### src/rtl/pb_pkg.sv
// Shared types and defaults for the pushbutton front-end feeding the 12/24-hour mode FSM.
package pb_pkg;

  typedef enum logic [1:0] {
    IDLE    = 2'b00,
    PRESSED = 2'b01,
    HELD    = 2'b10
  } pb_state_e;

  localparam int DEBOUNCE_LEN_DEF = 4;
  localparam int HOLD_TICKS_DEF   = 100;
  localparam int CNT_W_DEF        = 7;

endpackage

### src/rtl/press_pulse_gen_if.sv
// Button-side signal bundle: raw button in, debounced level and event pulses out.
interface press_pulse_gen_if;

  logic pb_in;
  logic press_processed;
  logic long_press;
  logic pb_level;

  modport master (
    output pb_in,
    input  press_processed,
    input  long_press,
    input  pb_level
  );

  modport slave (
    input  pb_in,
    output press_processed,
    output long_press,
    output pb_level
  );

endinterface

### src/rtl/pb_debounce.sv
// Two-flop synchroniser plus N-sample shift-register debouncer; exports level and
// combinational rise/fall strobes derived purely from registered state.
module pb_debounce
  import pb_pkg::*;
#(
  parameter int DEBOUNCE_LEN = DEBOUNCE_LEN_DEF
) (
  input  logic clk_100hz,
  input  logic rst,
  input  logic i_pb,
  output logic o_level,
  output logic o_rise,
  output logic o_fall
);

  logic                    r_sync1;
  logic                    r_sync2;
  logic [DEBOUNCE_LEN-1:0] r_shift;
  logic                    r_level;
  logic                    w_all_ones;
  logic                    w_all_zeros;

  assign w_all_ones  = &r_shift;
  assign w_all_zeros = ~|r_shift;

  always_ff @(posedge clk_100hz or negedge rst) begin
    if (!rst) begin
      r_sync1 <= 1'b0;
      r_sync2 <= 1'b0;
      r_shift <= '0;
      r_level <= 1'b0;
    end else begin
      r_sync1 <= i_pb;
      r_sync2 <= r_sync1;
      r_shift <= {r_shift[DEBOUNCE_LEN-2:0], r_sync2};
      // Mixed samples mean the contact is still bouncing: keep the old level.
      if (w_all_ones) begin
        r_level <= 1'b1;
      end else if (w_all_zeros) begin
        r_level <= 1'b0;
      end
    end
  end

  assign o_level = r_level;
  assign o_rise  = w_all_ones & ~r_level;
  assign o_fall  = w_all_zeros & r_level;

endmodule

### src/rtl/press_pulse_gen.sv
// Press / long-press pulse generator for the mode toggle FSM.
//   state   | meaning
//   IDLE    | button released, waiting for a debounced rise
//   PRESSED | press reported, counting hold time
//   HELD    | long press reported, waiting for release
module press_pulse_gen
  import pb_pkg::*;
#(
  parameter int DEBOUNCE_LEN = DEBOUNCE_LEN_DEF,
  parameter int HOLD_TICKS   = HOLD_TICKS_DEF,
  parameter int CNT_W        = CNT_W_DEF
) (
  input  logic              clk_100hz,
  input  logic              rst,
  press_pulse_gen_if.slave  bus
);

  localparam logic [CNT_W-1:0] CNT_TC  = CNT_W'(HOLD_TICKS - 1);
  localparam logic [CNT_W-1:0] CNT_ONE = CNT_W'(1);

  pb_state_e        r_state;
  pb_state_e        w_state_nxt;
  logic [CNT_W-1:0] r_cnt;
  logic [CNT_W-1:0] w_cnt_nxt;
  logic             r_press;
  logic             w_press_nxt;
  logic             r_long;
  logic             w_long_nxt;
  logic             w_level;
  logic             w_rise;
  logic             w_fall;

  pb_debounce #(
    .DEBOUNCE_LEN (DEBOUNCE_LEN)
  ) u_debounce (
    .clk_100hz (clk_100hz),
    .rst       (rst),
    .i_pb      (bus.pb_in),
    .o_level   (w_level),
    .o_rise    (w_rise),
    .o_fall    (w_fall)
  );

  always_ff @(posedge clk_100hz or negedge rst) begin
    if (!rst) begin
      r_state <= IDLE;
      r_cnt   <= '0;
      r_press <= 1'b0;
      r_long  <= 1'b0;
    end else begin
      r_state <= w_state_nxt;
      r_cnt   <= w_cnt_nxt;
      r_press <= w_press_nxt;
      r_long  <= w_long_nxt;
    end
  end

  // Release is tested before terminal count so a release landing on the
  // terminal edge suppresses the long-press pulse.
  always_comb begin
    w_state_nxt = r_state;
    w_cnt_nxt   = r_cnt;
    w_press_nxt = 1'b0;
    w_long_nxt  = 1'b0;
    unique case (r_state)
      IDLE: begin
        if (w_rise) begin
          w_state_nxt = PRESSED;
          w_cnt_nxt   = '0;
          w_press_nxt = 1'b1;
        end
      end
      PRESSED: begin
        if (w_fall) begin
          w_state_nxt = IDLE;
        end else if (r_cnt == CNT_TC) begin
          w_state_nxt = HELD;
          w_long_nxt  = 1'b1;
        end else begin
          w_cnt_nxt = r_cnt + CNT_ONE;
        end
      end
      HELD: begin
        if (w_fall) begin
          w_state_nxt = IDLE;
        end
      end
      default: begin
        w_state_nxt = IDLE;
      end
    endcase
  end

  assign bus.press_processed = r_press;
  assign bus.long_press      = r_long;
  assign bus.pb_level        = w_level;

endmodule

### src/flat_wrapper.sv
// flat-port wrapper written by rule: the top's interface ports become plain ports
module press_pulse_gen_flat import pb_pkg::*;
#(
  parameter int DEBOUNCE_LEN = DEBOUNCE_LEN_DEF,
  parameter int HOLD_TICKS   = HOLD_TICKS_DEF,
  parameter int CNT_W        = CNT_W_DEF
)
  (clk_100hz, rst, bus_pb_in, bus_press_processed, bus_long_press, bus_pb_level);
  press_pulse_gen_if bus_i ();
  input  logic clk_100hz;
  input  logic rst;
  input wire logic [$bits(bus_i.pb_in)-1:0] bus_pb_in;
  output wire logic [$bits(bus_i.press_processed)-1:0] bus_press_processed;
  output wire logic [$bits(bus_i.long_press)-1:0] bus_long_press;
  output wire logic [$bits(bus_i.pb_level)-1:0] bus_pb_level;
  assign bus_i.pb_in = bus_pb_in;
  assign bus_press_processed = bus_i.press_processed;
  assign bus_long_press = bus_i.long_press;
  assign bus_pb_level = bus_i.pb_level;
  press_pulse_gen #(.DEBOUNCE_LEN(DEBOUNCE_LEN), .HOLD_TICKS(HOLD_TICKS), .CNT_W(CNT_W)) u_core (.clk_100hz(clk_100hz), .rst(rst), .bus(bus_i));
endmodule
### config.mk
export PLATFORM = ihp-sg13g2
export DESIGN_NAME = press_pulse_gen_flat
export DESIGN_NICKNAME = d
export VERILOG_FILES = /design/src/rtl/pb_pkg.sv /design/src/rtl/press_pulse_gen_if.sv /design/src/rtl/pb_debounce.sv /design/src/rtl/press_pulse_gen.sv /design/src/flat_wrapper.sv
export SDC_FILE = /design/constraint.sdc
export NUM_CORES = 1
export LEC_CHECK = 0
export BUFFER_PORTS_ARGS = -buffer_cell sg13g2_buf_2
export CAP_MARGIN = 20
export CORE_MARGIN = 30
export CORE_UTILIZATION = 35
export DETAILED_ROUTE_END_ITERATION = 6
export PLACE_DENSITY_LB_ADDON = 0.12
export SYNTH_ARGS = -nofsm -noshare
export SYNTH_HDL_FRONTEND = slang
export SYNTH_HIERARCHICAL = 1
export SYNTH_SLANG_ARGS = --single-unit
### constraint.sdc
create_clock -name clk_100hz -period 0.8 [get_ports clk_100hz]
set_input_delay 0.16 -clock clk_100hz [delete_from_list [all_inputs] [get_ports clk_100hz]]
set_output_delay 0.16 -clock clk_100hz [all_outputs]
set_load 0.01 [all_outputs]
==> results of run 1 <==
==> kinds of logic after synthesis <==
family	Yosys count
compound gates	6
xor+xnor	2
buf+inv	9
flops	18
mux	3
simple gates	35
==> worst max-delay path: stages (launching register included) <==
cell	delay [ns]
dfrbpq_2	0.20
nor4_2	0.13
and2_2	0.13
nor2_2	0.05
buf_2	0.08
a221oi_1	0.16
or3_1	0.12
==> cells in the mapped netlist <==
cell type / n / area (um^2)
dfrbpq_1: 18 / 881.8
inv_1: 7 / 38.10
nor2_1: 7 / 50.80
nand3_1: 6 / 54.43
nand4_1: 4 / 43.55
nor2b_1: 4 / 36.29
o21ai_1: 4 / 36.29
and2_1: 3 / 27.22
mux2_1: 3 / 54.43
nor3_1: 3 / 27.22
xnor2_1: 2 / 29.03
a21o_1: 1 / 12.70
a221oi_1: 1 / 14.52
and3_1: 1 / 12.70
and4_1: 1 / 14.52
buf_1: 1 / 7.258
buf_2: 1 / 9.072
nand2b_1: 1 / 9.072
nand2b_2: 1 / 14.52
nor2_2: 1 / 10.89
nor4_1: 1 / 10.89
nor4_2: 1 / 21.77
or3_1: 1 / 12.70
==> how the worst max path moves through the flow <==
| stage | depth (start not counted) | startpoint | end | slack (ns) |
|---|---|---|---|---|
| 2_1_floorplan | 5 | u_core/r_cnt[5] | u_core/r_cnt[5] | -0.05 |
| 5_1_grt | 5 | u_core/r_cnt[1] | u_core/r_cnt[5] | -0.22 |
| 4_1_cts | 6 | u_core/u_debounce/r_shift[2] | u_core/r_cnt[5] | -0.16 |
| 3_3_place_gp | 6 | u_core/u_debounce/r_shift[3] | u_core/r_cnt[6] | -0.11 |
| 3_5_place_dp | 5 | u_core/r_cnt[5] | u_core/r_cnt[5] | -0.17 |
| 6_report | 6 | u_core/u_debounce/r_shift[1] | u_core/r_cnt[5] | -0.18 |
==> where the power goes <==
group	switching, mW	total [mW]	internal [mW]
Sequential	0.0509	1.44	1.39
Clock	0.199	0.345	0.146
Combinational	0.216	0.441	0.226
Total	0.465	2.23	1.76
==> registers in the layout, indices dropped and copies added, names as in the netlist <==
signal / count
u_core/r_cnt: 7
u_core/r_state: 2
u_core/u_debounce/r_sync1: 1
u_core/u_debounce/o_level: 1
u_core/u_debounce/r_shift: 4
u_core/bus.press_processed: 1
u_core/bus.long_press: 1
u_core/u_debounce/r_sync2: 1
==> area by class of cell <==
class	count	area, um^2	area share
Inverter	7	38.10	0.01992
Sequential cell	18	894.5	0.4677
Clock buffer	6	52.62	0.02751
Clock inverter	2	10.89	0.005693
Multi-Input combinational cell	46	540.7	0.2827
Timing Repair Buffer	45	375.6	0.1964
==> layer usage <==
| layer | track usage | vias to the layer above |
|---|---|---|
| Metal5 | 0 | - |
| Metal3 | 0.03584 | 8 |
| Metal1 | - | 365 |
| Metal2 | 0.05990 | 278 |
| Metal4 | 0 | 0 |
==> placed cells by master, fill, tap and decap left out <==
cell type / n
nor3_2: 2
nor4_2: 2
and4_1: 1
buf_1: 33
nor2_1: 2
xnor2_1: 2
and2_1: 1
and2_2: 2
nand4_1: 4
nor2_2: 6
dfrbpq_2: 7
nor2b_1: 4
nand2b_2: 1
dfrbpq_1: 11
inv_1: 9
o21ai_1: 4
or3_1: 1
a21o_1: 1
buf_2: 15
a221oi_1: 1
buf_8: 1
buf_4: 2
mux2_1: 3
nor3_1: 1
and3_1: 1
nand2b_1: 1
nand3_1: 6
==> per-stage QoR <==
step	instances	utilization	setup TNS [ns]
floorplan	73	-	-0.1884
global route	124	0.4991	-1.734
detailed placement	110	0.4564	-0.7587
global placement	110	0.4564	-0.7211
CTS	124	0.4886	-0.9659
finish	124	0.4991	-1.006
==> timing repair <==
action,in CTS,in global routing
pin swaps,6,6
gates resized for setup,4,11
setup endpoints to repair,10,12
setup buffers,7,1
==> flow_summary_export.csv, run 1 <==
group,metric,value,unit
status,status,"complete, but fails checks",
timing,min_period,0.9781,ns
placed_design,post-dp-hpwl,1762,um
grt,antenna_found_initial,0,
floorplanning,die_x,123.9,um
setup_path,required,0.87,ns
grt,grt_start_max_net_pins,9,
setup_path,path_class,"reg -> reg",
timing,setup_slack,-0.1781,ns
synth,ys_seq_area_frac,0.6168,
hold_path,whs_path_depth,1,
timing,drv_fanout,0,
route,viasPerCell,5.250,
grt,grt_pass1_wl,3967,um
run,maxCapViolCount,0,
floorplanning,coreArea,3832,um^2
timing,clock.fmax,1022,MHz
synth,ys_types,23,
power,power.leakage,129.4,nW
route,drtIter0Drc,23,
synth,synth_fp_nets,76,
setup_path,r2r-start,"u_core/u_debounce/r_shift[1]",
grt,grt_overflow_total,0,
clocking,postCtsHoldBufs,0,
timing,hold_ws,0.06046,ns
final_layout,area_delta_synth_final,33.76,%
final_layout,final_layout_size_suffix_gt1_frac,0.3065,
clocking,cts_tree,"built",
floorplanning,tap_cells,0,
power,ir_drop,0.006891,V
power,power_density,1165,nW/um^2
route,drc,0,
placed_design,postPlaceCellArea,1749,um^2
setup_path,path_max_fanout,4,
synth,synthMuxAreaShare,0.03807,
setup_path,worstRegToRegCells,6,
power,total_power,2.228,mW
timing,finalSetupViolCount,10,
synth,syn_avg_cell_area,19.59,um^2
synth,synth_comb_area_leader,"simple AND/OR/NAND/NOR gates",
grt,grt_pass1_vias,698,
clocking,clock_sinks,18,
synth,yosys.area_share.simple,0.2424,
synth,synth_compound_area_frac,0.04442,
timing,worstMarginPinSlew,0.1424,ns
synth,synth_seq_cells,18,
placed_design,place_congestion,0.4736,
hold_path,min_to,"u_core/u_debounce/r_sync1",
synth,yosysWarnings,5,
route,routedWlPerCell,19.05,um
synth,synthXorXnorAreaFrac,0.02030,
final_layout,fillCellCount,223,
placed_design,port_buffers,5,
route,wirelength_metal2,1325,um
floorplanning,dieArea,15350,um^2
route,via_count,651,
route,wl_metal3,1020,um
route,postRouteAntennaNets,0,
synth,syn_inst,73,
route,drt_wl_total,2362,um
clocking,clkSlewWorstSetupHoldPaths,0.06,ns
status,violations,"negative setup slack",
timing,final_max_slew_viol_count,0,
setup_path,startpoint_type,"flip-flop",
setup_path,r2r_setup_slack,-0.18,ns
synth,syn_area,1430,um^2
clocking,htreeDepth,2,
setup_path,arrival,1.05,ns
timing,fin_skew,0.01443,ns
clocking,cts_buffers,5,
clocking,clk_path_buf_depth,2,
final_layout,final_cell_area,1912,um^2
final_layout,layout.nets,126,
hold_path,min_from,"bus_pb_in",
timing,rsz0062_at_grt,"yes",
floorplanning,die_h,123.9,um
clocking,insertion_delay,0.19,ns
clocking,clockRootBuffer,"buf_2",
route,top_layer_used,"Metal4",
placed_design,place_ws,-0.1653,ns
route,firstDrtPassIters,4,
floorplanning,start_util,0.3731,
timing,timing.final.hold_violations,0,
timing,fin_crit_sh,1.223,
floorplanning,boundaryPins,6,
final_layout,diodes,0,
floorplanning,num_rows,16,
setup_path,cp-end-kind,"flip-flop",
route,dr_wl_metal4,16,um
grt,gr-usage-all-layers,0.02325,
setup_path,r2r_end,"u_core/r_cnt[5]",
timing,slew_headroom,0.9432,
hold_path,hp-class,"in -> reg",
Power figures use the tool's default switching activity.
==> run 2: changes to the inputs <==
- SKIP_CTS_REPAIR_TIMING: default -> 1
==> run 2 against run 1 <==
- sequential share of layout area up 1.6 points
- routed wire length decreased by 2.5%
- the run still ends with negative setup slack unresolved
- clock skew is 0.0012 ns lower
- clock power about the same
- final cell count is 1.6% lower
- worst hold slack lost 0.0023 ns
- sequential cell count did not move
- core utilization is 1.7 points lower
- critical path type unchanged
- sequential power barely moved
==> flow_summary_export.csv, run 2 (synthesis results as in run 1) <==
group,metric,value,unit
route,dr_wl_metal4,7,um
route,wl_metal3,1019,um
timing,worstMarginPinSlew,0.1547,ns
power,power_density,1185,nW/um^2
setup_path,path_max_fanout,4,
clocking,clockRootBuffer,"buf_2",
route,firstDrtPassIters,4,
timing,final_max_slew_viol_count,0,
route,via_count,647,
final_layout,multi_input_area,511.7,um^2
floorplanning,start_util,0.3731,
clocking,htreeDepth,2,
timing,fin_skew,0.01323,ns
setup_path,crit_slowest_cell,"dfrbpq_2",
timing,drv_fanout,0,
grt,grt_pass1_wl,3686,um
route,postRouteAntennaNets,0,
final_layout,layout.nets,124,
route,drt_wl_total,2302,um
clocking,clk_path_buf_depth,2,
route,routedWlPerCell,18.87,um
final_layout,diodes,0,
grt,grt_start_max_net_pins,9,
route,wirelength_metal2,1275,um
power,p_int,1.744,mW
setup_path,path_class,"reg -> reg",
power,total_power,2.189,mW
final_layout,final_cell_mix,"buf_1, buf_2, dfrbpq_1",
floorplanning,die_h,123.9,um
clocking,clock_sinks,18,
final_layout,largestRegisters,"u_core/r_cnt (7), u_core/u_debounce/r_shift (4), u_core/r_state (2)",
setup_path,arrival,1.04,ns
route,viasPerCell,5.303,
status,violations,"negative setup slack",
setup_path,required,0.87,ns
clocking,clkSlewWorstSetupHoldPaths,0.06,ns
grt,antenna_found_initial,0,
timing,fin_crit_sh,1.203,
power,switching_share,0.2030,
run,maxCapViolCount,0,
setup_path,max_stage_delay,0.20,ns
timing,hold_ws,0.05815,ns
final_layout,largest_register,"u_core/r_cnt",
setup_path,crit_path_cell_trace,"nor4_2 -> and2_2 -> nor2_2 -> buf_2 -> a221oi_1 -> or3_1",
timing,slew_headroom,0.9383,
floorplanning,die_x,123.9,um
final_layout,final_common_cell,"buf_1",
final_layout,fillCellCount,229,
setup_path,cp-end-kind,"flip-flop",
placed_design,place_congestion,0.4736,
grt,grt_pass1_vias,670,
clocking,insertion_delay,0.19,ns
floorplanning,coreArea,3832,um^2
power,p_sw,0.4443,mW
power,clock_power_share,0.159,
timing,min_period,0.9625,ns
floorplanning,dieArea,15350,um^2
final_layout,area_delta_synth_final,29.19,%
route,drc,0,
clocking,cts_buffers,5,
power,ir_drop,0.006841,V
hold_path,hp-class,"in -> reg",
power,power.leakage,131.7,nW
timing,clock.fmax,1039,MHz
timing,rsz0062_at_grt,"yes",
floorplanning,boundaryPins,6,
clocking,cts_tree,"built",
timing,setup_slack,-0.1625,ns
final_layout,seq_area,892.7,um^2
grt,grt_overflow_total,0,
floorplanning,tap_cells,0,
status,status,"complete, but fails checks",
timing,timing.final.hold_violations,0,
placed_design,port_buffers,5,
placed_design,post-dp-hpwl,1762,um
final_layout,final_layout_size_suffix_gt1_frac,0.2295,
setup_path,startpoint_type,"flip-flop",
grt,gr-usage-all-layers,0.02176,
floorplanning,num_rows,16,
power,power_frac_comb,0.179,
power,pwr-share-seq,0.663,
timing,finalSetupViolCount,10,
route,drtIter0Drc,39,
final_layout,largest_reg_flops,7,
[run 2: changes by cell type in the layout (fill, tap and decap cells not counted)]
cell and change:
nor4_1 +1, nor2_2 -5, buf_2 -2, buf_8 -1
buf_1 +1, nor2_1 +5, nor4_2 -1, dfrbpq_1 +1
dfrbpq_2 -1
[run 2: cell type report]
cell class / count / share of cell area
Clock inverter: 2 / 0.005894
Multi-Input combinational cell: 46 / 0.2770
Sequential cell: 18 / 0.4833
Inverter: 7 / 0.02063
Clock buffer: 6 / 0.02849
Timing Repair Buffer: 43 / 0.1847
[run 2: worst paths after layout]
path / from / endpoint / slack, ns / cells after the start
worst max-delay path: u_core/u_debounce/r_shift[2] / u_core/r_cnt[5] / -0.16 / 6
worst min-delay path: bus_pb_in / u_core/u_debounce/r_sync1 / 0.06 / 1
worst max register to register: u_core/u_debounce/r_shift[2] / u_core/r_cnt[5] / -0.16 / 6
worst min register to register: u_core/u_debounce/r_sync2 / u_core/u_debounce/r_shift[0] / 0.20 / 0
max in group asynchronous: rst / u_core/bus.press_processed / 0.42 / 2
min in group asynchronous: rst / u_core/u_debounce/r_shift[1] / 0.18 / 1
[run 2: per-layer routing]
| metal | global-route usage | share of wire | up-vias |
|---|---|---|---|
| Metal5 | 0 | 0 | - |
| Metal4 | 0 | 0.0030 | 0 |
| Metal3 | 0.03447 | 0.44 | 4 |
| Metal2 | 0.05488 | 0.55 | 282 |
| Metal1 | - | - | 361 |
[run 2: critical path: cells and delay by family, from the launching register on]
family,cells,cell delay (ns)
buf+inv,1,0.08
flops,1,0.20
compound gates,1,0.15
simple gates,4,0.43
[run 2: power by group through the flow]
stage,Combinational (mW),Clock (mW),Sequential (mW)
floorplan,0.185,0,1.47
global placement,0.375,0,1.46
detailed placement,0.376,0,1.46
CTS,0.378,0.359,1.44
global route,0.436,0.397,1.46
finish,0.391,0.347,1.45
[run 2: through the flow]
step	cell area [um^2]	std cells	setup TNS, ns	setup WS (ns)	util
after floorplan	1455	73	-0.1884	-0.05202	-
after global placement	1749	110	-0.7211	-0.1086	0.4564
after detailed placement	1749	110	-0.7587	-0.1653	0.4564
after CTS	1813	118	-0.9045	-0.1880	0.4730
after global routing	1847	122	-1.606	-0.2133	0.4820
final	1847	122	-0.9152	-0.1625	0.4820
==> run 3: changes to the inputs <==
- RECOVER_POWER: default -> 100
==> run 3 against run 2 <==
- the flow still finishes with violations (negative setup slack)
- via count is 0.15% lower
- non-clock buffer count stayed put
- global-route usage stayed put
- largest cell class unchanged
- largest power group unchanged
==> flow_summary_export.csv, run 3 (synthesis results as in run 1) <==
group,metric,value,unit
status,status,"complete, but fails checks",
status,violations,"negative setup slack",
final_layout,post-route-util,0.4806,
floorplanning,num_rows,16,
placed_design,place_congestion,0.4736,
clocking,htreeDepth,2,
grt,grt_pass1_vias,670,
final_layout,largestRegisters,"u_core/r_cnt (7), u_core/u_debounce/r_shift (4), u_core/r_state (2)",
final_layout,seq_area,892.7,um^2
route,routedWlPerCell,18.81,um
final_layout,multi_input_area,511.7,um^2
clocking,clk_path_buf_depth,2,
setup_path,path_class,"reg -> reg",
final_layout,largest_reg_flops,7,
timing,clock.fmax,1048,MHz
timing,final_max_slew_viol_count,0,
power,power_density,1186,nW/um^2
final_layout,largest_register,"u_core/r_cnt",
route,via_count,646,
timing,worstMarginPinSlew,0.2224,ns
timing,min_period,0.9539,ns
placed_design,post-dp-hpwl,1762,um
power,power.leakage,131.9,nW
clocking,clockRootBuffer,"buf_2",
setup_path,arrival,1.03,ns
floorplanning,tap_cells,0,
clocking,clock_sinks,18,
floorplanning,start_util,0.3731,
clocking,cts_buffers,5,
final_layout,final_layout_size_suffix_gt1_frac,0.2049,
timing,rsz0062_at_grt,"yes",
route,viasPerCell,5.295,
final_layout,final_common_cell,"buf_1",
route,firstDrtPassIters,4,
floorplanning,dieArea,15350,um^2
setup_path,startpoint_type,"flip-flop",
grt,antenna_found_initial,0,
route,wirelength_metal2,1255,um
floorplanning,boundaryPins,6,
route,dr_wl_metal4,24,um
timing,drv_fanout,0,
setup_path,required,0.87,ns
clocking,cts_tree,"built",
run,maxCapViolCount,0,
grt,grt_pass1_wl,3686,um
grt,grt_overflow_total,0,
floorplanning,coreArea,3832,um^2
timing,finalSetupViolCount,10,
route,postRouteAntennaNets,0,
timing,fin_skew,0.01270,ns
setup_path,cp-end-kind,"flip-flop",
floorplanning,die_h,123.9,um
clocking,clkSlewWorstSetupHoldPaths,0.06,ns
grt,gr-usage-all-layers,0.02176,
route,drtIter0Drc,38,
timing,timing.final.hold_violations,0,
timing,hold_ws,0.05961,ns
final_layout,area_delta_synth_final,28.81,%
power,ir_drop,0.006844,V
route,drt_wl_total,2295,um
timing,fin_crit_sh,1.192,
grt,grt_start_max_net_pins,9,
final_layout,final_cell_mix,"buf_1, dfrbpq_1, buf_2",
timing,slew_headroom,0.9113,
final_layout,fillCellCount,230,
floorplanning,die_x,123.9,um
final_layout,layout.nets,124,
final_layout,diodes,0,
route,drc,0,
clocking,insertion_delay,0.19,ns
route,wl_metal3,1015,um
placed_design,port_buffers,5,
hold_path,hp-class,"in -> reg",
setup_path,path_max_fanout,4,
timing,setup_slack,-0.1539,ns
run 3: cell count changes in the layout (fill, tap and decap cells not counted):
cell	delta
buf_1	+3
buf_2	-3
run 3: metal layers:
metal	GRT usage	vias up	share of wire
Metal1	-	361	-
Metal2	0.05488	279	0.55
Metal3	0.03447	6	0.44
Metal4	0	0	0.010
Metal5	0	-	0
run 3: power breakdown:
group / switching, mW / internal (mW) / total (mW)
combinational: 0.186 / 0.203 / 0.389
clock: 0.200 / 0.146 / 0.345
sequential: 0.0561 / 1.39 / 1.45
total: 0.442 / 1.74 / 2.18
run 3: worst max-delay path: stages, from the launching register on:
cell and delay (ns):
dfrbpq_2 0.20, nor4_2 0.13, and2_2 0.13, nor2_2 0.05
buf_2 0.08, a221oi_1 0.14, or3_1 0.11
run 3: worst paths after layout:
kind                       depth (start not counted)                      endpoint  slack (ns)                          from
max reg2reg                                        6               u_core/r_cnt[5]       -0.15  u_core/u_debounce/r_shift[2]
max in group asynchronous                          2    u_core/bus.press_processed        0.27                           rst
min in group asynchronous                          1  u_core/u_debounce/r_shift[1]        0.23                           rst
max                                                6               u_core/r_cnt[5]       -0.15  u_core/u_debounce/r_shift[2]
min                                                1     u_core/u_debounce/r_sync1        0.06                     bus_pb_in
min reg2reg                                        0  u_core/u_debounce/r_shift[0]        0.20     u_core/u_debounce/r_sync2
run 3: cell type report:
class                      instances  area share
clock buffer                       6     0.02857
clock inverter                     2    0.005911
inverter                           7     0.02069
multi-input combinational         46      0.2778
sequential                        18      0.4847
timing repair buffer              43      0.1823
run 3: metrics by stage:
step,area [um^2],std cells,setup slack (ns),total power [mW],TNS (ns)
finish,1842,122,-0.1539,2.185,-0.9039
global route,1842,122,-0.2133,2.288,-1.606
CTS,1813,118,-0.1880,2.177,-0.9045
detailed placement,1749,110,-0.1653,1.836,-0.7587
global placement,1749,110,-0.1086,1.831,-0.7211
floorplan,1455,73,-0.05202,1.651,-0.1884
